`src/rtl/evm_pkg.sv`:
```
// Shared types and constants for the ballot front-end: controller states,
// reject codes and the common ID bus width.
package evm_pkg;

   localparam int ID_W = 4;

   typedef enum logic [2:0] {
      IDLE,
      SELECT,
      CAST,
      HOLD,
      CLOSED
   } state_t;

   localparam logic [1:0] REJ_TIMEOUT     = 2'd0;
   localparam logic [1:0] REJ_BAD_VOTER   = 2'd1;
   localparam logic [1:0] REJ_DOUBLE_VOTE = 2'd2;
   localparam logic [1:0] REJ_BAD_CAND    = 2'd3;

endpackage

```
`src/rtl/btn_sync_edge.sv`:
```
// Two-flop synchronizer for a raw button plus registered rising-edge detect.
// The one-cycle pulse appears three clocks after the button rises; a held button gives one pulse.
module btn_sync_edge (
   input  logic clk,
   input  logic rst_n,
   input  logic btn,
   output logic pulse
);

   logic [2:0] sync_reg;
   logic       pulse_reg;

   always_ff @(posedge clk or negedge rst_n) begin
      if (!rst_n) begin
         sync_reg  <= '0;
         pulse_reg <= 1'b0;
      end else begin
         sync_reg  <= {sync_reg[1:0], btn};
         pulse_reg <= sync_reg[1] & ~sync_reg[2];
      end
   end

   assign pulse = pulse_reg;

endmodule

```
`src/rtl/ballot_controller.sv`:
```
// Voting front-end: conditions buttons, authenticates voters, blocks double votes,
// times out idle sessions and emits one vote_cast pulse per accepted ballot.
module ballot_controller
   import evm_pkg::*;
#(
   parameter int NUM_VOTERS     = 4,
   parameter int NUM_CANDIDATES = 3,
   parameter int ID_W           = evm_pkg::ID_W,
   parameter int TIMEOUT_CYC    = 1000,
   parameter int COOLDOWN_CYC   = 4
) (
   input  logic                            clk,
   input  logic                            rst_n,
   input  logic [ID_W-1:0]                 voter_id_in,
   input  logic [ID_W-1:0]                 candidate_in,
   input  logic                            id_load,
   input  logic                            vote_btn,
   input  logic                            close_poll,
   output logic [ID_W-1:0]                 voter_id,
   output logic [ID_W-1:0]                 candidate_number,
   output logic                            vote_cast,
   output logic                            busy,
   output logic                            reject,
   output logic [1:0]                      reject_code,
   output logic                            poll_closed,
   output logic [$clog2(NUM_VOTERS+1)-1:0] ballots
);

   localparam int BAL_W  = $clog2(NUM_VOTERS + 1);
   localparam int VIDX_W = (NUM_VOTERS > 1) ? $clog2(NUM_VOTERS) : 1;
   localparam int TMR_W  = $clog2(TIMEOUT_CYC + 1);
   localparam int HOLD_W = $clog2(COOLDOWN_CYC + 1);

   localparam logic [ID_W:0]   NV_LIM = (ID_W + 1)'(NUM_VOTERS);
   localparam logic [ID_W:0]   NC_LIM = (ID_W + 1)'(NUM_CANDIDATES);
   localparam logic [TMR_W-1:0]  T_LAST = TMR_W'(TIMEOUT_CYC - 1);
   localparam logic [HOLD_W-1:0] H_LAST = HOLD_W'(COOLDOWN_CYC - 1);

   // Button order on the edge bus: 0=id_load, 1=vote_btn, 2=close_poll
   logic [2:0] btn_raw;
   logic [2:0] btn_edge;

   assign btn_raw = {close_poll, vote_btn, id_load};

   generate
      for (genvar gi = 0; gi < 3; gi++) begin : g_btn
         btn_sync_edge u_btn (
            .clk   (clk),
            .rst_n (rst_n),
            .btn   (btn_raw[gi]),
            .pulse (btn_edge[gi])
         );
      end
   endgenerate

   logic id_edge, vote_edge, close_edge;
   assign id_edge    = btn_edge[0];
   assign vote_edge  = btn_edge[1];
   assign close_edge = btn_edge[2];

   state_t                  state_reg, state_next;
   logic [TMR_W-1:0]        timer_reg, timer_next;
   logic [HOLD_W-1:0]       hold_reg, hold_next;
   logic [NUM_VOTERS-1:0]   voted_reg, voted_next;
   logic [BAL_W-1:0]        ballots_reg, ballots_next;
   logic [ID_W-1:0]         voter_id_reg, voter_id_next;
   logic [ID_W-1:0]         cand_reg, cand_next;
   logic                    reject_reg, reject_next;
   logic [1:0]              code_reg, code_next;
   logic                    close_pend_reg, close_pend_next;

   logic id_ok, cand_ok;
   assign id_ok   = {1'b0, voter_id_in}  < NV_LIM;
   assign cand_ok = {1'b0, candidate_in} < NC_LIM;

   always_ff @(posedge clk or negedge rst_n) begin
      if (!rst_n) begin
         state_reg      <= IDLE;
         timer_reg      <= '0;
         hold_reg       <= '0;
         voted_reg      <= '0;
         ballots_reg    <= '0;
         voter_id_reg   <= '0;
         cand_reg       <= '0;
         reject_reg     <= 1'b0;
         code_reg       <= '0;
         close_pend_reg <= 1'b0;
      end else begin
         state_reg      <= state_next;
         timer_reg      <= timer_next;
         hold_reg       <= hold_next;
         voted_reg      <= voted_next;
         ballots_reg    <= ballots_next;
         voter_id_reg   <= voter_id_next;
         cand_reg       <= cand_next;
         reject_reg     <= reject_next;
         code_reg       <= code_next;
         close_pend_reg <= close_pend_next;
      end
   end

   always_comb begin
      state_next      = state_reg;
      timer_next      = timer_reg;
      hold_next       = hold_reg;
      voted_next      = voted_reg;
      ballots_next    = ballots_reg;
      voter_id_next   = voter_id_reg;
      cand_next       = cand_reg;
      reject_next     = 1'b0;
      code_next       = code_reg;
      close_pend_next = close_pend_reg;

      case (state_reg)
         IDLE: begin
            if (close_edge) begin
               state_next = CLOSED;
            end else if (id_edge) begin
               if (!id_ok) begin
                  reject_next = 1'b1;
                  code_next   = REJ_BAD_VOTER;
               end else if (voted_reg[voter_id_in[VIDX_W-1:0]]) begin
                  reject_next = 1'b1;
                  code_next   = REJ_DOUBLE_VOTE;
               end else begin
                  voter_id_next = voter_id_in;
                  timer_next    = '0;
                  state_next    = SELECT;
               end
            end
         end

         SELECT: begin
            // A valid vote on the last cycle still wins over the timeout
            if (close_edge) begin
               state_next = CLOSED;
            end else if (vote_edge && cand_ok) begin
               cand_next  = candidate_in;
               state_next = CAST;
            end else if (timer_reg == T_LAST) begin
               reject_next = 1'b1;
               code_next   = REJ_TIMEOUT;
               state_next  = IDLE;
            end else begin
               if (vote_edge) begin
                  reject_next = 1'b1;
                  code_next   = REJ_BAD_CAND;
               end
               timer_next = timer_reg + TMR_W'(1);
            end
         end

         CAST: begin
            voted_next[voter_id_reg[VIDX_W-1:0]] = 1'b1;
            ballots_next = ballots_reg + BAL_W'(1);
            hold_next    = '0;
            state_next   = HOLD;
            if (close_edge) close_pend_next = 1'b1;
         end

         HOLD: begin
            if (hold_reg == H_LAST) begin
               state_next = (close_pend_reg || close_edge) ? CLOSED : IDLE;
            end else begin
               hold_next = hold_reg + HOLD_W'(1);
               if (close_edge) close_pend_next = 1'b1;
            end
         end

         CLOSED: state_next = CLOSED;

         default: state_next = IDLE;
      endcase
   end

   assign voter_id         = voter_id_reg;
   assign candidate_number = cand_reg;
   assign vote_cast        = (state_reg == CAST);
   assign busy             = (state_reg == SELECT) || (state_reg == CAST) || (state_reg == HOLD);
   assign reject           = reject_reg;
   assign reject_code      = code_reg;
   assign poll_closed      = (state_reg == CLOSED);
   assign ballots          = ballots_reg;

endmodule

```
`config.mk`:
```
export PLATFORM = asap7
export DESIGN_NAME = ballot_controller
export DESIGN_NICKNAME = d
export VERILOG_FILES = /design/src/rtl/evm_pkg.sv /design/src/rtl/btn_sync_edge.sv /design/src/rtl/ballot_controller.sv
export SDC_FILE = /design/constraint.sdc
export NUM_CORES = 1
export LEC_CHECK = 0
export BUFFER_PORTS_ARGS = -buffer_cell BUFx4_ASAP7_75t_R
export CAP_MARGIN = 5
export CORE_UTILIZATION = 63
export CORNER = BC
export DETAILED_ROUTE_END_ITERATION = 16
export GPL_TIMING_DRIVEN = 1
export PLACE_DENSITY_LB_ADDON = 0.25
export RECOVER_POWER = 25
export SLEW_MARGIN = 20
export SYNTH_ARGS = -nofsm -noshare
export SYNTH_HDL_FRONTEND = slang
export SYNTH_SLANG_ARGS = --single-unit
```
`constraint.sdc`:
```
# times in ps, capacitances in fF
create_clock -name clk -period 310 [get_ports clk]
set_input_delay 77.5 -clock clk [delete_from_list [all_inputs] [get_ports clk]]
set_output_delay 77.5 -clock clk [all_outputs]
set_load 5 [all_outputs]
```
`asap7_excerpts/config.mk`:
```
# Some lines of asap7/config.mk
# The design's config.mk overrides what is set with ?=.
export DONT_USE_CELLS          = *x1p*_ASAP7* *xp*_ASAP7*
export DONT_USE_CELLS          += SDF* ICG*
export PLACE_DENSITY ?= 0.60
export MIN_ROUTING_LAYER       ?= M2
export MIN_CLK_ROUTING_LAYER   ?= M4
export MAX_ROUTING_LAYER       ?= M7
```
`asap7_excerpts/tech.lef`:
```
# Some lines of asap7/lef/asap7_tech_1x_201209.lef
LAYER M2
  TYPE ROUTING ;
  DIRECTION HORIZONTAL ;
  WIDTH 0.018 ;
  PITCH 0.045 0.036 ;
END M2
LAYER M3
  TYPE ROUTING ;
  DIRECTION VERTICAL ;
  PITCH 0.036 ;
  WIDTH 0.018 ;
END M3
LAYER M4
  TYPE ROUTING ;
  DIRECTION HORIZONTAL ;
  PITCH 0.048 ;
  WIDTH 0.024 ;
END M4
LAYER M5
  TYPE ROUTING ;
  DIRECTION VERTICAL ;
  PITCH 0.048 ;
  WIDTH 0.024 ;
END M5
LAYER M6
  TYPE ROUTING ;
  DIRECTION HORIZONTAL ;
  PITCH 0.064 ;
  WIDTH 0.032 ;
END M6
LAYER M7
  TYPE ROUTING ;
  DIRECTION VERTICAL ;
  PITCH 0.064 ;
  WIDTH 0.032 ;
  TYPE ROUTING ;
  DIRECTION VERTICAL ;
END M7
# Some lines of asap7/lef/asap7sc7p5t_28_R_1x_220121a.lef
SITE asap7sc7p5t
  CLASS CORE ;
  SIZE 0.054 BY 0.270 ;
END asap7sc7p5t
```
`asap7_excerpts/setRC.tcl`:
```
# Some lines of asap7/setRC.tcl
# Resistance in kohm and capacitance in fF, per um of wire. Final timing uses extracted values instead.
set_layer_rc -layer M2 -resistance 4.62311E-02 -capacitance 1.84542E-01
set_layer_rc -layer M3 -resistance 3.63251E-02 -capacitance 1.53955E-01
set_layer_rc -layer M4 -resistance 2.03083E-02 -capacitance 1.89434E-01
set_layer_rc -layer M5 -resistance 1.93005E-02 -capacitance 1.71593E-01
set_layer_rc -layer M6 -resistance 1.18619E-02 -capacitance 1.76146E-01
set_layer_rc -layer M7 -resistance 1.25311E-02 -capacitance 1.47030E-01
set_wire_rc -signal -resistance 3.23151E-02 -capacitance 1.73323E-01
set_wire_rc -clock -resistance 5.13971E-02 -capacitance 1.44549E-01
```
`asap7_excerpts/cells.lib`:
```
/* An excerpt, not the whole library; the values are those that the flow read. Cells: for some kinds
   of gate, the type with the most total area after synthesis (run 1). It also covers part of the
   worst setup path after synthesis (run 1). Delay tables are given for some arcs of that path. All
   files have the units and conditions of the first. Everything else is left out. */
/* asap7/lib/NLDM/asap7sc7p5t_AO_RVT_FF_nldm_211120.lib.gz */
library (asap7sc7p5t_AO_RVT_FF_nldm_211120) {
  delay_model : table_lookup;
  capacitive_load_unit (1,ff);
  leakage_power_unit : "1pW";
  time_unit : "1ps";
  voltage_unit : "1V";
  nom_temperature : 0;
  nom_voltage : 0.77;
  operating_conditions (PVT_0P77V_0C) {
    process : 1;
    temperature : 0;
    voltage : 0.77;
  }
  cell (AO21x1_ASAP7_75t_R) {
    area : 0.08748;
    leakage_power () {
      value : 82.0151;
    }
    pin (Y) {
      direction : output;
      function : "(A1 * A2) + (B)";
      max_capacitance : 46.08;
    }
    pin (A1) {
      direction : input;
      capacitance : 0.620008;
      rise_capacitance : 0.620008;
      fall_capacitance : 0.611597;
    }
    pin (A2) {
      direction : input;
      capacitance : 0.634173;
      rise_capacitance : 0.634173;
      fall_capacitance : 0.634001;
    }
    pin (B) {
      direction : input;
      capacitance : 0.634463;
      rise_capacitance : 0.626818;
      fall_capacitance : 0.634463;
    }
  }
}
/* asap7/lib/NLDM/asap7sc7p5t_INVBUF_RVT_FF_nldm_220122.lib.gz */
library (asap7sc7p5t_INVBUF_RVT_FF_nldm_211120) {
  lu_table_template (delay_template_7x7_x1) {
    variable_1 : input_net_transition;
    variable_2 : total_output_net_capacitance;
  }
  cell (BUFx4f_ASAP7_75t_R) {
    area : 0.11664;
    pin (Y) {
      direction : output;
      function : "A";
      max_capacitance : 184.32;
      timing () {
        related_pin : "A";
        timing_sense : positive_unate;
        timing_type : combinational;
        cell_fall (delay_template_7x7_x1) {
          index_1 ("5, 10, 20, 40, 80, 160, 320");
          index_2 ("2.88, 5.76, 11.52, 23.04, 46.08, 92.16, 184.32");
          values ( \
            "12.8191, 15.0062, 18.7808, 25.7411, 39.3084, 66.2967, 120.204", \
            "14.5053, 16.6978, 20.4654, 27.4395, 41.0018, 67.9863, 121.897", \
            "17.5658, 19.7144, 23.497, 30.4303, 44.0261, 70.997, 124.906", \
            "22.1217, 24.4244, 28.3201, 35.3996, 48.9658, 75.9369, 129.852", \
            "28.497, 30.9928, 35.071, 42.2038, 55.8164, 82.6524, 136.587", \
            "37.385, 40.1285, 44.4614, 51.7337, 65.3104, 92.2917, 146.166", \
            "50.1911, 53.2921, 58.1079, 65.806, 79.5884, 106.472, 160.174" \
          );
        }
      }
    }
    pin (A) {
      direction : input;
      capacitance : 1.08995;
      rise_capacitance : 1.08995;
      fall_capacitance : 1.08939;
    }
  }
  cell (INVx1_ASAP7_75t_R) {
    area : 0.04374;
    leakage_power () {
      value : 32.6162;
    }
    pin (Y) {
      direction : output;
      function : "!A";
      max_capacitance : 46.08;
    }
    pin (A) {
      direction : input;
      capacitance : 0.683716;
      rise_capacitance : 0.683678;
      fall_capacitance : 0.683716;
    }
  }
}
/* asap7/lib/NLDM/asap7sc7p5t_SIMPLE_RVT_FF_nldm_211120.lib.gz */
library (asap7sc7p5t_SIMPLE_RVT_FF_nldm_250407) {
  lu_table_template (delay_template_7x7) {
    variable_1 : input_net_transition;
    variable_2 : total_output_net_capacitance;
  }
  cell (OR4x1_ASAP7_75t_R) {
    area : 0.10206;
    pin (Y) {
      direction : output;
      function : "(A) + (B) + (C) + (D)";
      max_capacitance : 46.08;
      timing () {
        related_pin : "C";
        timing_sense : positive_unate;
        timing_type : combinational;
        cell_fall (delay_template_7x7) {
          index_1 ("5, 10, 20, 40, 80, 160, 320");
          index_2 ("0.72, 1.44, 2.88, 5.76, 11.52, 23.04, 46.08");
          values ( \
            "25.011, 27.8934, 32.5978, 40.5182, 54.6336, 81.568, 134.871", \
            "25.9044, 28.7735, 33.4832, 41.4054, 55.5268, 82.4623, 135.765", \
            "27.6714, 30.5369, 35.2469, 43.1719, 57.2928, 84.2386, 137.544", \
            "30.6466, 33.6204, 38.3894, 46.3987, 60.5524, 87.5018, 140.802", \
            "35.292, 38.3431, 43.2666, 51.441, 65.8672, 92.9728, 146.29", \
            "43.4682, 46.7068, 51.8352, 60.2463, 74.8031, 102.075, 155.58", \
            "58.0273, 61.5575, 67.1063, 75.9418, 90.8791, 118.162, 171.656" \
          );
        }
      }
    }
    pin (A) {
      direction : input;
      capacitance : 0.65693;
      rise_capacitance : 0.65693;
      fall_capacitance : 0.65538;
    }
    pin (B) {
      direction : input;
      capacitance : 0.613645;
      rise_capacitance : 0.602144;
      fall_capacitance : 0.613645;
    }
    pin (C) {
      direction : input;
      capacitance : 0.612334;
      rise_capacitance : 0.599666;
      fall_capacitance : 0.612334;
    }
    pin (D) {
      direction : input;
      capacitance : 0.630443;
      rise_capacitance : 0.61667;
      fall_capacitance : 0.630443;
    }
  }
}
/* asap7/lib/NLDM/asap7sc7p5t_SEQ_RVT_FF_nldm_220123.lib */
library (asap7sc7p5t_SEQ_RVT_FF_nldm_220123) {
  cell (DFFASRHQNx1_ASAP7_75t_R) {
    area : 0.37908;
    leakage_power () {
      value : 190.671;
    }
    pin (QN) {
      direction : output;
      function : "IQN";
      max_capacitance : 46.08;
    }
    pin (CLK) {
      direction : input;
      capacitance : 0.503152;
      rise_capacitance : 0.503152;
      fall_capacitance : 0.502958;
    }
    pin (D) {
      direction : input;
      capacitance : 0.623429;
      rise_capacitance : 0.623429;
      fall_capacitance : 0.620511;
    }
    pin (RESETN) {
      direction : input;
      capacitance : 0.802909;
      rise_capacitance : 0.802909;
      fall_capacitance : 0.800303;
    }
    pin (SETN) {
      direction : input;
      capacitance : 1.16446;
      rise_capacitance : 1.16211;
      fall_capacitance : 1.16446;
    }
    ff (IQN,IQNN) {
      clear : "!SETN";
      clocked_on : "CLK";
      next_state : "!D";
      preset : "!RESETN";
    }
  }
}
```
* The excerpt's cells in the synthesized netlist (run 1)
** Cells by type
- DFFASRHQNx1 :: count 47, area of all instances 17.817 um^2
- INVx1 :: count 40, area of all instances 1.750 um^2
- AO21x1 :: count 17, area of all instances 1.487 um^2
- OR4x1 :: count 4, area of all instances 0.408 um^2
- BUFx4f :: count 3, area of all instances 0.350 um^2
- other types (32) :: count 119, area of all instances 13.268 um^2
- all cells :: count 230, area of all instances 35.079 um^2

* Slew, load and delay along the worst setup path after synthesis (run 1)
No wires, ideal clock.
** Launch
- Path kind :: input -> register
- Input arrival :: 77.5 ps
** Arc by arc
- AOI211x1 :: timing arc A2->Y, transitions rise->fall, input transition 0.0 ps, fanout 3, output load 2.97 fF, cell delay 19.5 ps, output arrival 97.0 ps
- AO211x2 :: timing arc A2->Y, transitions fall->fall, input transition 35.9 ps, fanout 3, output load 3.25 fF, cell delay 25.0 ps, output arrival 122.1 ps
- AO21x1 :: timing arc B->Y, transitions fall->fall, input transition 12.6 ps, fanout 1, output load 1.09 fF, cell delay 17.8 ps, output arrival 139.8 ps
- BUFx4f :: timing arc A->Y, transitions fall->fall, input transition 9.4 ps, fanout 6, output load 5.86 fF, cell delay 16.6 ps, output arrival 156.4 ps
- OR4x1 :: timing arc C->Y, transitions fall->fall, input transition 10.6 ps, fanout 1, output load 1.33 fF, cell delay 28.5 ps, output arrival 184.9 ps
- AOI22x1 :: timing arc A2->Y, transitions fall->rise, input transition 13.5 ps, fanout 1, output load 0.62 fF, cell delay 10.4 ps, output arrival 195.3 ps
** At the end point
- Arrival time :: 195.3 ps
- Data required time :: 294.5 ps
- Setup slack :: 99.2 ps

==> key figures, run 1 <==
Outcome
  – Status: complete, no violations

Synthesis
  – Cell with the most instances after synthesis: DFFASRHQNx1
  – Synth area leader: DFFASRHQNx1
  – Synth unique cells: 37
  – Top cells by area, synth: DFFASRHQNx1 51%, INVx1 5.0%, AO21x1 4.2%, AND2x2 3.5%, OA21x2 3.5%
  – #FFs+latches synth: 47
  – Synth Flop Type: DFFASRHQNx1
  – Cell area after synthesis: 35.1 um^2
  – Avg Inst Size Synth: 0.153 um^2
  – Top cell type's share of synthesized area: 50.8%
  – Seq/Total Area, Yosys: 50.8%
  – Async SR Flop Fraction: 100%
  – Top cells by count, synth: 47 x DFFASRHQNx1, 40 x INVx1, 17 x AO21x1, 14 x AND2x2, 12 x OA21x2
  – Mapped Cells: 230
  – Number of synthesis warnings: 1

Worst hold path
  – Hold depth: 1
  – Hold Path Class: reg2reg

Floorplanning
  – Die area: 89.5 um^2
  – Rows: 27
  – Initial Util: 65.0%
  – Core ar.: 53.9 um^2
  – Die X: 9.46 um
  – IO Pins: 30
  – Die Span Y: 9.46 um

Clocking
  – CTS tree: done
  – Cts hold-fix bufs: 0
  – Worst-Skew Late Latency: 40 ps
  – CTS Buffer Depth: 2
  – TritonCTS Buffers: 5
  – H-tree depth: 2
  – Resized Gates After CTS: 0
  – Clk sinks: 47
  – Post-CTS setup buffer count: 0
  – Clock-pin slew on the worst setup and hold paths: 30 ps
  – Clk root buf: BUFx2

Route
  – DR iter-0 viols: 36
  – Routed WL: 557 um
  – Post-route antenna net violation count: 0
  – Via Count: 2249
  – Routed len/inst: 1.56 um
  – Vias/cell: 6.28
  – DRC violations left: 0
  – DRT Pass-1 Iters: 2

Run
  – Max-cap violations: 0

Worst setup path
  – Critical path's top delay family: flip-flops
  – CP max stage delay: 65 ps
  – Critical path startpoint category: register
  – Setup crit end: vote_cast
  – Flop2flop setup slack: 93 ps
  – Critical Path RT: 233 ps
  – CP startpoint: state_reg[1]
  – Reg2reg path depth: 5
  – Critical Path, Cell by Cell: INVx1 > AND3x1 > BUFx4
  – CP Class: reg2out
  – Worst setup EP type: output pin
  – Critical path peak fanout: 10
  – CP Depth: 3
  – Buf/Inv on CP: 2
  – Reg-to-reg critical path startpoint: state_reg[2]
  – Arrival time worst endpoint: 209 ps
  – CP max-delay cell: DFFASRHQNx1
  – Worst flop-to-flop path endpoint: timer_reg[2]

Timing
  – Sum Neg Setup Slack: 0 ps
  – Worst Tran Pin Value: 167 ps
  – Clk_skew: 4.21 ps
  – Unrepaired setup endpoints after global routing: false
  – Max-slew violation count: 0
  – Period utilisation layout: 92.4%
  – Hold Violations, Final: 0
  – Hold WS: 29.7 ps
  – Fmax achieved: 3490 MHz
  – Clock period minus worst slack: 286 ps
  – Worst slew margin: 47.9%
  – Endpoints failing setup: 0

Power and ir drop
  – Largest vdd supply drop: 5.13 mV
  – PwrDens: 23500 mW/mm^2
  – Total power: 974 uW
  – Leak: 0.0187 uW

GRT
  – GRT overflow: 0
  – Largest net degree at the start of global routing: 48
  – GR Util All Layers: 8.55%
  – Number of global-route vias before repair: 2135
  – Global-route wire length before repair: 982 um

Cells and area
  – Share of layout cells above drive strength 1: 26.3%
  – Multi-input gate area: 14.4 um^2
  – Antenna diodes: 0
  – Sequential cell area: 17.8 um^2
  – Nets: 317
  – Max reg flops: 10
  – Non-Filler Instances: 358
  – Filler cells: 266
  – Synth-to-Final Area Change: 18.1%

Placed design
  – Inst Count DP: 351
  – Post-DP HPWL: 431 um
  – IO Port Bufs: 29
  – Final Wtd Congestion: 0.539
kinds of logic (layout without fill, tap and decap cells):
kind of cell    after synthesis  in the layout  synth area share [%]
simple gates                 68             68                  19.2
compound gates               61             61                  20.4
buf+inv                      50             78                  8.06
flops                        47             47                  50.8
xor+xnor                      3              3                  1.37
other cells                   1             47                 0.125
report_power, final:
part	total, uW	internal (uW)	switching (uW)
Sequential	361	286	74.6
Clock	126	58.3	68.1
Combinational	487	226	261
worst min-delay path by stage:
stage | from | slack, ps | end
6_report | g_btn[1].u_btn.sync_reg[0] | 30 | g_btn[1].u_btn.sync_reg[1]
4_1_cts | g_btn[1].u_btn.sync_reg[0] | 32 | g_btn[1].u_btn.sync_reg[1]
3_5_place_dp | g_btn[0].u_btn.sync_reg[0] | 32 | g_btn[0].u_btn.sync_reg[1]
3_3_place_gp | g_btn[2].u_btn.sync_reg[0] | 31 | g_btn[2].u_btn.sync_reg[1]
5_1_grt | g_btn[1].u_btn.sync_reg[0] | 32 | g_btn[1].u_btn.sync_reg[1]
2_1_floorplan | g_btn[0].u_btn.sync_reg[0] | 31 | g_btn[0].u_btn.sync_reg[1]
per-layer routing:
layer	GRT usage [%]	wire length, um	up-vias
M4	3.01	58	20
M6	0	0	0
M3	17.3	284	130
M2	19.1	200	1232
M1	-	-	867
M5	2.37	14	0
M7	0	0	-
layout by cell type (no fill, tap or decap), types with 2 or more instances in the layout:
cell type | synthesis | layout
DFFASRHQNx1 | 47 | 47
OA211x2 | 3 | 3
AND2x2 | 14 | 14
INVx1 | 40 | 40
AOI22x1 | 3 | 3
NAND2x1 | 10 | 10
BUFx4 | 0 | 28
AND3x1 | 8 | 8
OR3x4 | 2 | 2
OR3x1 | 7 | 7
OR4x1 | 4 | 4
OAI21x1 | 9 | 9
AOI21x1 | 5 | 5
BUFx2 | 2 | 6
OA21x2 | 12 | 12
TIEHIx1 | 1 | 47
NOR3x1 | 4 | 4
AO21x1 | 17 | 17
AO221x1 | 4 | 4
NOR2x1 | 9 | 9
OR5x1 | 2 | 2
AO22x1 | 2 | 2
AOI211x1 | 2 | 2
XNOR2x2 | 3 | 3
NAND3x1 | 2 | 2
AO211x2 | 2 | 2
final cells by class:
cell class / instances / share of cell area, %
clock buffer: 7 / 1.86
tap: 54 / 3.80
timing repair buffer: 30 / 7.28
tie: 47 / 4.96
inverter: 41 / 4.36
multi-input combinational: 132 / 34.7
sequential: 47 / 43.0
through the flow:
step / util, % / cell area (um^2) / setup WS [ps]
2_1_floorplan: - / 37.1 / 99.2
3_3_place_gp: 75.5 / 40.7 / 72.7
3_5_place_dp: 75.5 / 40.7 / 71.0
4_1_cts: 76.9 / 41.5 / 22.7
5_1_grt: 76.8 / 41.4 / 13.8
6_report: 76.8 / 41.4 / 23.7
No activity file was read; power rests on OpenSTA's default activity.
==> run 2, diff against run 1 <==
--- a/config.mk
+++ b/config.mk
@@ -10,9 +10,7 @@
 export CORE_UTILIZATION = 63
 export CORNER = BC
 export DETAILED_ROUTE_END_ITERATION = 16
-export GPL_TIMING_DRIVEN = 1
 export PLACE_DENSITY_LB_ADDON = 0.25
-export RECOVER_POWER = 25
 export SLEW_MARGIN = 20
 export SYNTH_ARGS = -nofsm -noshare
 export SYNTH_HDL_FRONTEND = slang
==> run 2 against run 1 <==
Cell count is the same. Clock skew is the same. Total power is essentially flat. Critical path depth is the same. Critical path type unchanged. Largest power group unchanged. Highest routed layer unchanged.
==> key figures, run 2 (same netlist as run 1, synthesis figures left out) <==
Clocking
  – Resized Gates After CTS: 0 (unchanged)
  – Clk root buf: BUFx2
  – CTS tree: done
  – H-tree depth: 2 (unchanged)
  – Cts hold-fix bufs: 0 (unchanged)
  – Clk sinks: 47 (unchanged)
  – CTS Buffer Depth: 2 (unchanged)
  – TritonCTS Buffers: 5 (unchanged)
  – Post-CTS setup buffer count: 0 (unchanged)
  – Clock-pin slew on the worst setup and hold paths: 30 ps (about the same)
  – Worst-Skew Late Latency: 40 ps (about the same)

Cells and area
  – Max reg flops: 10 (unchanged)
  – Most frequent cells in the layout: 47 x DFFASRHQNx1, 47 x TIEHIx1, 40 x INVx1, 29 x BUFx4, 17 x AO21x1
  – Filler cells: 265 (-0.38%)
  – Multi-input gate area: 14.4 um^2 (unchanged)
  – Non-Filler Instances: 358 (unchanged)
  – Synth-to-Final Area Change: 18.2% (about the same)
  – Sequential cell area: 17.8 um^2 (unchanged)
  – Antenna diodes: 0 (unchanged)
  – Nets: 317 (unchanged)
  – Share of layout cells above drive strength 1: 26.3% (unchanged)

Placed design
  – Final Wtd Congestion: 0.539 (unchanged)
  – Inst Count DP: 351 (unchanged)
  – IO Port Bufs: 29 (unchanged)
  – Post-DP HPWL: 431 um (unchanged)

Floorplanning
  – Core ar.: 53.9 um^2 (unchanged)
  – Die area: 89.5 um^2 (unchanged)
  – Die X: 9.46 um (unchanged)
  – Initial Util: 65.0% (unchanged)
  – IO Pins: 30 (unchanged)
  – Rows: 27 (unchanged)
  – Die Span Y: 9.46 um (unchanged)

Worst hold path
  – Hold Path Class: reg2reg

Timing
  – Worst slew margin: 66.5% (+19 points)
  – Max-slew violation count: 0 (unchanged)
  – Worst Tran Pin Value: 107 ps (-59.5 ps)
  – Endpoints failing setup: 0 (unchanged)
  – Unrepaired setup endpoints after global routing: false
  – Period utilisation layout: 92.4% (unchanged)
  – Fmax achieved: 3490 MHz (unchanged)
  – Clk_skew: 4.21 ps (unchanged)
  – Clock period minus worst slack: 286 ps (unchanged)
  – Sum Neg Setup Slack: 0 ps (unchanged)
  – Hold Violations, Final: 0 (unchanged)

Outcome
  – Status: complete, no violations

Route
  – Routed len/inst: 1.56 um (unchanged)
  – Vias/cell: 6.28 (unchanged)
  – Routed WL: 557 um (unchanged)
  – DRC violations left: 0 (unchanged)
  – DRT Pass-1 Iters: 2 (unchanged)
  – Post-route antenna net violation count: 0 (unchanged)
  – DR iter-0 viols: 36 (unchanged)
  – Via Count: 2249 (unchanged)

Worst setup path
  – Reg-to-reg critical path startpoint: state_reg[2]
  – CP Class: reg2out
  – Worst flop-to-flop path endpoint: timer_reg[2]
  – CP startpoint: state_reg[1]
  – Reg2reg path depth: 5 (unchanged)
  – Critical path peak fanout: 10 (unchanged)
  – Arrival time worst endpoint: 209 ps (about the same)
  – Critical path startpoint category: register
  – Worst setup EP type: output pin
  – Critical Path RT: 233 ps (about the same)
  – Setup crit end: vote_cast
  – Flop2flop setup slack: 93 ps (about the same)

Power and ir drop
  – Leak: 0.0187 uW (+0.17%)
  – PwrDens: 23500 mW/mm^2 (about the same)
  – Largest vdd supply drop: 5.13 mV (about the same)

GRT
  – Number of global-route vias before repair: 2135 (unchanged)
  – GR Util All Layers: 8.55% (unchanged)
  – GRT overflow: 0 (unchanged)
  – Largest net degree at the start of global routing: 48 (unchanged)
  – Global-route wire length before repair: 982 um (unchanged)

Run
  – Max-cap violations: 0 (unchanged)
## run 2: cell count changes in the layout (fill, tap and decap cells not counted)
cell   previous run  this run
BUFx2             6         5
BUFx4            28        29
## run 2: power breakdown
| group | internal [uW] | leakage, uW | total, uW | switching [uW] |
|---|---|---|---|---|
| Sequential | 286 | 0.00535 | 360 | 74.6 |
| Clock | 58.3 | 0.000598 | 126 | 68.1 |
| Combinational | 226 | 0.0127 | 487 | 261 |
| Total | 570 | 0.0187 | 974 | 404 |
## run 2: final cells by class
cell class / count / share of cell area (%)
tie: 47 / 4.96
tap: 54 / 3.80
timing repair buffer: 30 / 7.35
clock buffer: 7 / 1.86
inverter: 41 / 4.36
multi-input combinational: 132 / 34.7
sequential: 47 / 43.0
## run 2: layer usage
| metal | up-vias | wire length, um | global-route usage, % |
|---|---|---|---|
| M1 | 867 | - | - |
| M2 | 1232 | 200 | 19.1 |
| M3 | 130 | 284 | 17.3 |
| M4 | 20 | 58 | 3.01 |
| M5 | 0 | 14 | 2.37 |
| M6 | 0 | 0 | 0 |
| M7 | - | 0 | 0 |
## run 2: how the worst min path moves through the flow
| stage | startpoint | to | slack, ps | cells past startpoint |
|---|---|---|---|---|
| after floorplan | g_btn[0].u_btn.sync_reg[0] | g_btn[0].u_btn.sync_reg[1] | 31 | 1 |
| after global placement | g_btn[2].u_btn.sync_reg[0] | g_btn[2].u_btn.sync_reg[1] | 31 | 1 |
| after detailed placement | g_btn[0].u_btn.sync_reg[0] | g_btn[0].u_btn.sync_reg[1] | 32 | 1 |
| after CTS | g_btn[1].u_btn.sync_reg[0] | g_btn[1].u_btn.sync_reg[1] | 32 | 1 |
| after global routing | g_btn[1].u_btn.sync_reg[0] | g_btn[1].u_btn.sync_reg[1] | 32 | 1 |
| final | g_btn[1].u_btn.sync_reg[0] | g_btn[1].u_btn.sync_reg[1] | 30 | 1 |
## run 2: critical path, stage by stage, from the launching register on
cell and delay, ps:
DFFASRHQNx1 65, INVx1 27, AND3x1 43, BUFx4 33
## run 2: metrics by stage
step           cell area, um^2  worst slack [ps]  total power, uW  hold WS [ps]  utilization, %
2_1_floorplan             37.1              99.2              772          30.8               -
3_3_place_gp              40.7              72.7              847          31.3            75.5
3_5_place_dp              40.7              71.0              853          31.9            75.5
4_1_cts                   41.5              22.7              976          31.6            76.9
5_1_grt                   41.5              13.8             1010          32.0            76.9
6_report                  41.5              23.7              974          29.7            76.9
==> run 3, diff against run 2 <==
--- a/config.mk
+++ b/config.mk
@@ -7,11 +7,11 @@
 export LEC_CHECK = 0
 export BUFFER_PORTS_ARGS = -buffer_cell BUFx4_ASAP7_75t_R
 export CAP_MARGIN = 5
-export CORE_UTILIZATION = 63
+export CORE_UTILIZATION = 65
 export CORNER = BC
+export CTS_BUF_LIST = BUFx8_ASAP7_75t_R
 export DETAILED_ROUTE_END_ITERATION = 16
 export PLACE_DENSITY_LB_ADDON = 0.25
-export SLEW_MARGIN = 20
 export SYNTH_ARGS = -nofsm -noshare
 export SYNTH_HDL_FRONTEND = slang
 export SYNTH_SLANG_ARGS = --single-unit
==> run 3 against run 2 <==
Core utilization is 4.6 points higher. Critical path depth unchanged. Cell area up 0.56%. Cell count is 0.28% lower. Critical endpoint is now busy. Largest cell class unchanged.
==> key figures, run 3 (same netlist as run 1, synthesis figures left out) <==
Outcome
  – Status: complete, no violations

GRT
  – Largest net degree at the start of global routing: 48 (unchanged)
  – GR Util All Layers: 8.77% (+0.22 points)
  – Number of global-route vias before repair: 2142 (+0.33%)
  – GRT overflow: 0 (unchanged)
  – Global-route wire length before repair: 980 um (-0.20%)

Cells and area
  – Antenna diodes: 0 (unchanged)
  – Nets: 317 (unchanged)
  – Multi-input gate area: 14.4 um^2 (unchanged)
  – Synth-to-Final Area Change: 18.9%
  – Sequential cell area: 17.8 um^2 (unchanged)
  – Max reg flops: 10 (unchanged)
  – Non-Filler Instances: 357 (-0.28%)
  – Fin util: 81.5% (+4.6 points)
  – Filler cells: 230 (-13%)
  – Share of layout cells above drive strength 1: 26.2% (-0.086 points)
  – Most frequent cells in the layout: 47 x DFFASRHQNx1, 47 x TIEHIx1, 41 x INVx1, 29 x BUFx4, 17 x AO21x1
  – Post-route cell area: 41.7 um^2 (+0.56%)

Timing
  – Hold WS: 32.7 ps (+3.01 ps)
  – Worst slew margin: 71.5% (+5.0 points)
  – Hold Violations, Final: 0 (unchanged)
  – Unrepaired setup endpoints after global routing: false
  – Endpoints failing setup: 0 (unchanged)
  – Clock period minus worst slack: 261 ps (-25.1 ps)
  – Sum Neg Setup Slack: 0 ps (unchanged)
  – Period utilisation layout: 84.3% (-8.1 points)
  – Clk_skew: 2.21 ps (-2.00 ps)
  – Fmax achieved: 3830 MHz (+9.6%)
  – Worst Tran Pin Value: 91.3 ps (-16.0 ps)
  – Max-slew violation count: 0 (unchanged)

Route
  – Routed len/inst: 1.64 um (+5.5%)
  – Post-route antenna net violation count: 0 (unchanged)
  – DRT Pass-1 Iters: 4 (+2)
  – Routed WL: 586 um (+5.2%)
  – DRC violations left: 0 (unchanged)
  – Via Count: 2313 (+2.8%)
  – Vias/cell: 6.48 (+3.1%)
  – DR iter-0 viols: 17 (-53%)

Worst setup path
  – Critical Path, Cell by Cell: INVx1 > OA21x2 > BUFx4
  – Reg-to-reg critical path startpoint: state_reg[0]
  – Critical path startpoint category: register
  – CP max-delay cell: DFFASRHQNx1
  – CP Class: reg2out
  – Buf/Inv on CP: 2 (unchanged)
  – Critical path's top delay family: flip-flops
  – Worst setup EP type: output pin
  – Arrival time worst endpoint: 184 ps (-25 ps)
  – Critical Path RT: 233 ps (about the same)
  – Reg2reg path depth: 5 (unchanged)
  – Critical path peak fanout: 13 (+3)
  – Worst flop-to-flop path endpoint: timer_reg[2]
  – Flop2flop setup slack: 86 ps (-7 ps)
  – CP max stage delay: 78 ps (+13 ps)

Power and ir drop
  – Sw frac: 41.4% (-0.090 points)
  – Largest vdd supply drop: 6.60 mV (+29%)
  – Clock power share: 15.2% (+2.2 points)
  – PwrDens: 24200 mW/mm^2 (+2.9%)
  – Part of the power in combinational logic: 48.1% (-1.9 points)
  – Leak: 0.0190 uW (+1.5%)
  – Switching power: 417 uW (+3.3%)
  – Int Pwr: 591 uW (+3.7%)
  – Flop pwr share: 36.6% (-0.4 points)

Worst hold path
  – Hold Path Class: reg2reg
  – Min-delay src: g_btn[1].u_btn.sync_reg[0]
  – Worst hold endpoint: g_btn[1].u_btn.sync_reg[1]
  – Hold depth: 1 (unchanged)

Clocking
  – TritonCTS Buffers: 5 (unchanged)
  – Worst-Skew Late Latency: 37 ps (-3 ps)
  – Resized Gates After CTS: 0 (unchanged)
  – Clock-pin slew on the worst setup and hold paths: 13 ps (-16 ps)
  – H-tree depth: 2 (unchanged)
  – Clk sinks: 47 (unchanged)
  – Cts hold-fix bufs: 0 (unchanged)
  – CTS Buffer Depth: 2 (unchanged)
  – CTS tree: done
  – Post-CTS setup buffer count: 0 (unchanged)
  – Clk root buf: BUFx8

Floorplanning
  – Die area: 87.3 um^2 (-2.4%)
  – IO Pins: 30 (unchanged)
  – Core ar.: 51.2 um^2 (-5.1%)
  – Rows: 26 (-3.7%)
  – Initial Util: 68.5% (+3.5 points)
  – Die X: 9.35 um (-1.2%)
  – Die Span Y: 9.35 um (-1.2%)

Run
  – Max-cap violations: 0 (unchanged)

Placed design
  – Final Wtd Congestion: 0.545 (+1.1%)
  – Inst Count DP: 349 (-0.57%)
  – DP Area: 40.6 um^2 (-0.14%)
  – Post-DP HPWL: 449 um (+4.3%)
  – IO Port Bufs: 29 (unchanged)
-- run 3: layout make-up --
cell class	instances	area share [%]
Multi-Input combinational cell	132	34.5
Tie cell	47	4.93
Clock inverter	3	0.455
Timing Repair Buffer	30	7.31
Sequential cell	47	42.7
Tap cell	52	3.64
Clock buffer	5	2.10
Inverter	41	4.34
-- run 3: power groups by stage --
| stage | registers [uW] | clock network (uW) | logic [uW] |
|---|---|---|---|
| detailed placement | 372 | 0 | 484 |
| global route | 373 | 161 | 503 |
| CTS | 369 | 154 | 485 |
| global placement | 371 | 0 | 477 |
| finish | 369 | 154 | 485 |
| floorplan | 340 | 0 | 432 |
-- run 3: worst register-to-register path, delay by kind of cell (launching register included) --
| kind | cells | stage delay (ps) |
|---|---|---|
| AO/OA/AOI/OAI | 3 | 75 |
| AND/OR/NAND/NOR | 1 | 32 |
| flip-flops | 1 | 78 |
| buffers and inverters | 1 | 27 |
-- run 3: how the worst max path moves through the flow --
stage | start | endpoint | cells past startpoint
floorplan | candidate_in[0] | timer_reg[9] | 6
global placement | candidate_in[0] | timer_reg[9] | 6
detailed placement | candidate_in[0] | timer_reg[9] | 6
CTS | state_reg[0] | busy | 3
global route | state_reg[0] | busy | 3
finish | state_reg[0] | busy | 3
-- run 3: per-layer routing --
metal | share of wire (%) | wire [um] | track usage, %
M2 | 34 | 201 | 19.7
M6 | 0 | 0 | 0
M5 | 2.2 | 13 | 2.40
M4 | 11 | 62 | 2.72
M3 | 53 | 308 | 18.0
M7 | 0 | 0 | 0
-- run 3: through the flow --
step                total power, uW  setup WS, ps
global placement                848          76.6
detailed placement              856          74.8
finish                         1010          48.7
floorplan                       772          99.2
global route                   1040          43.0
CTS                            1010          48.3
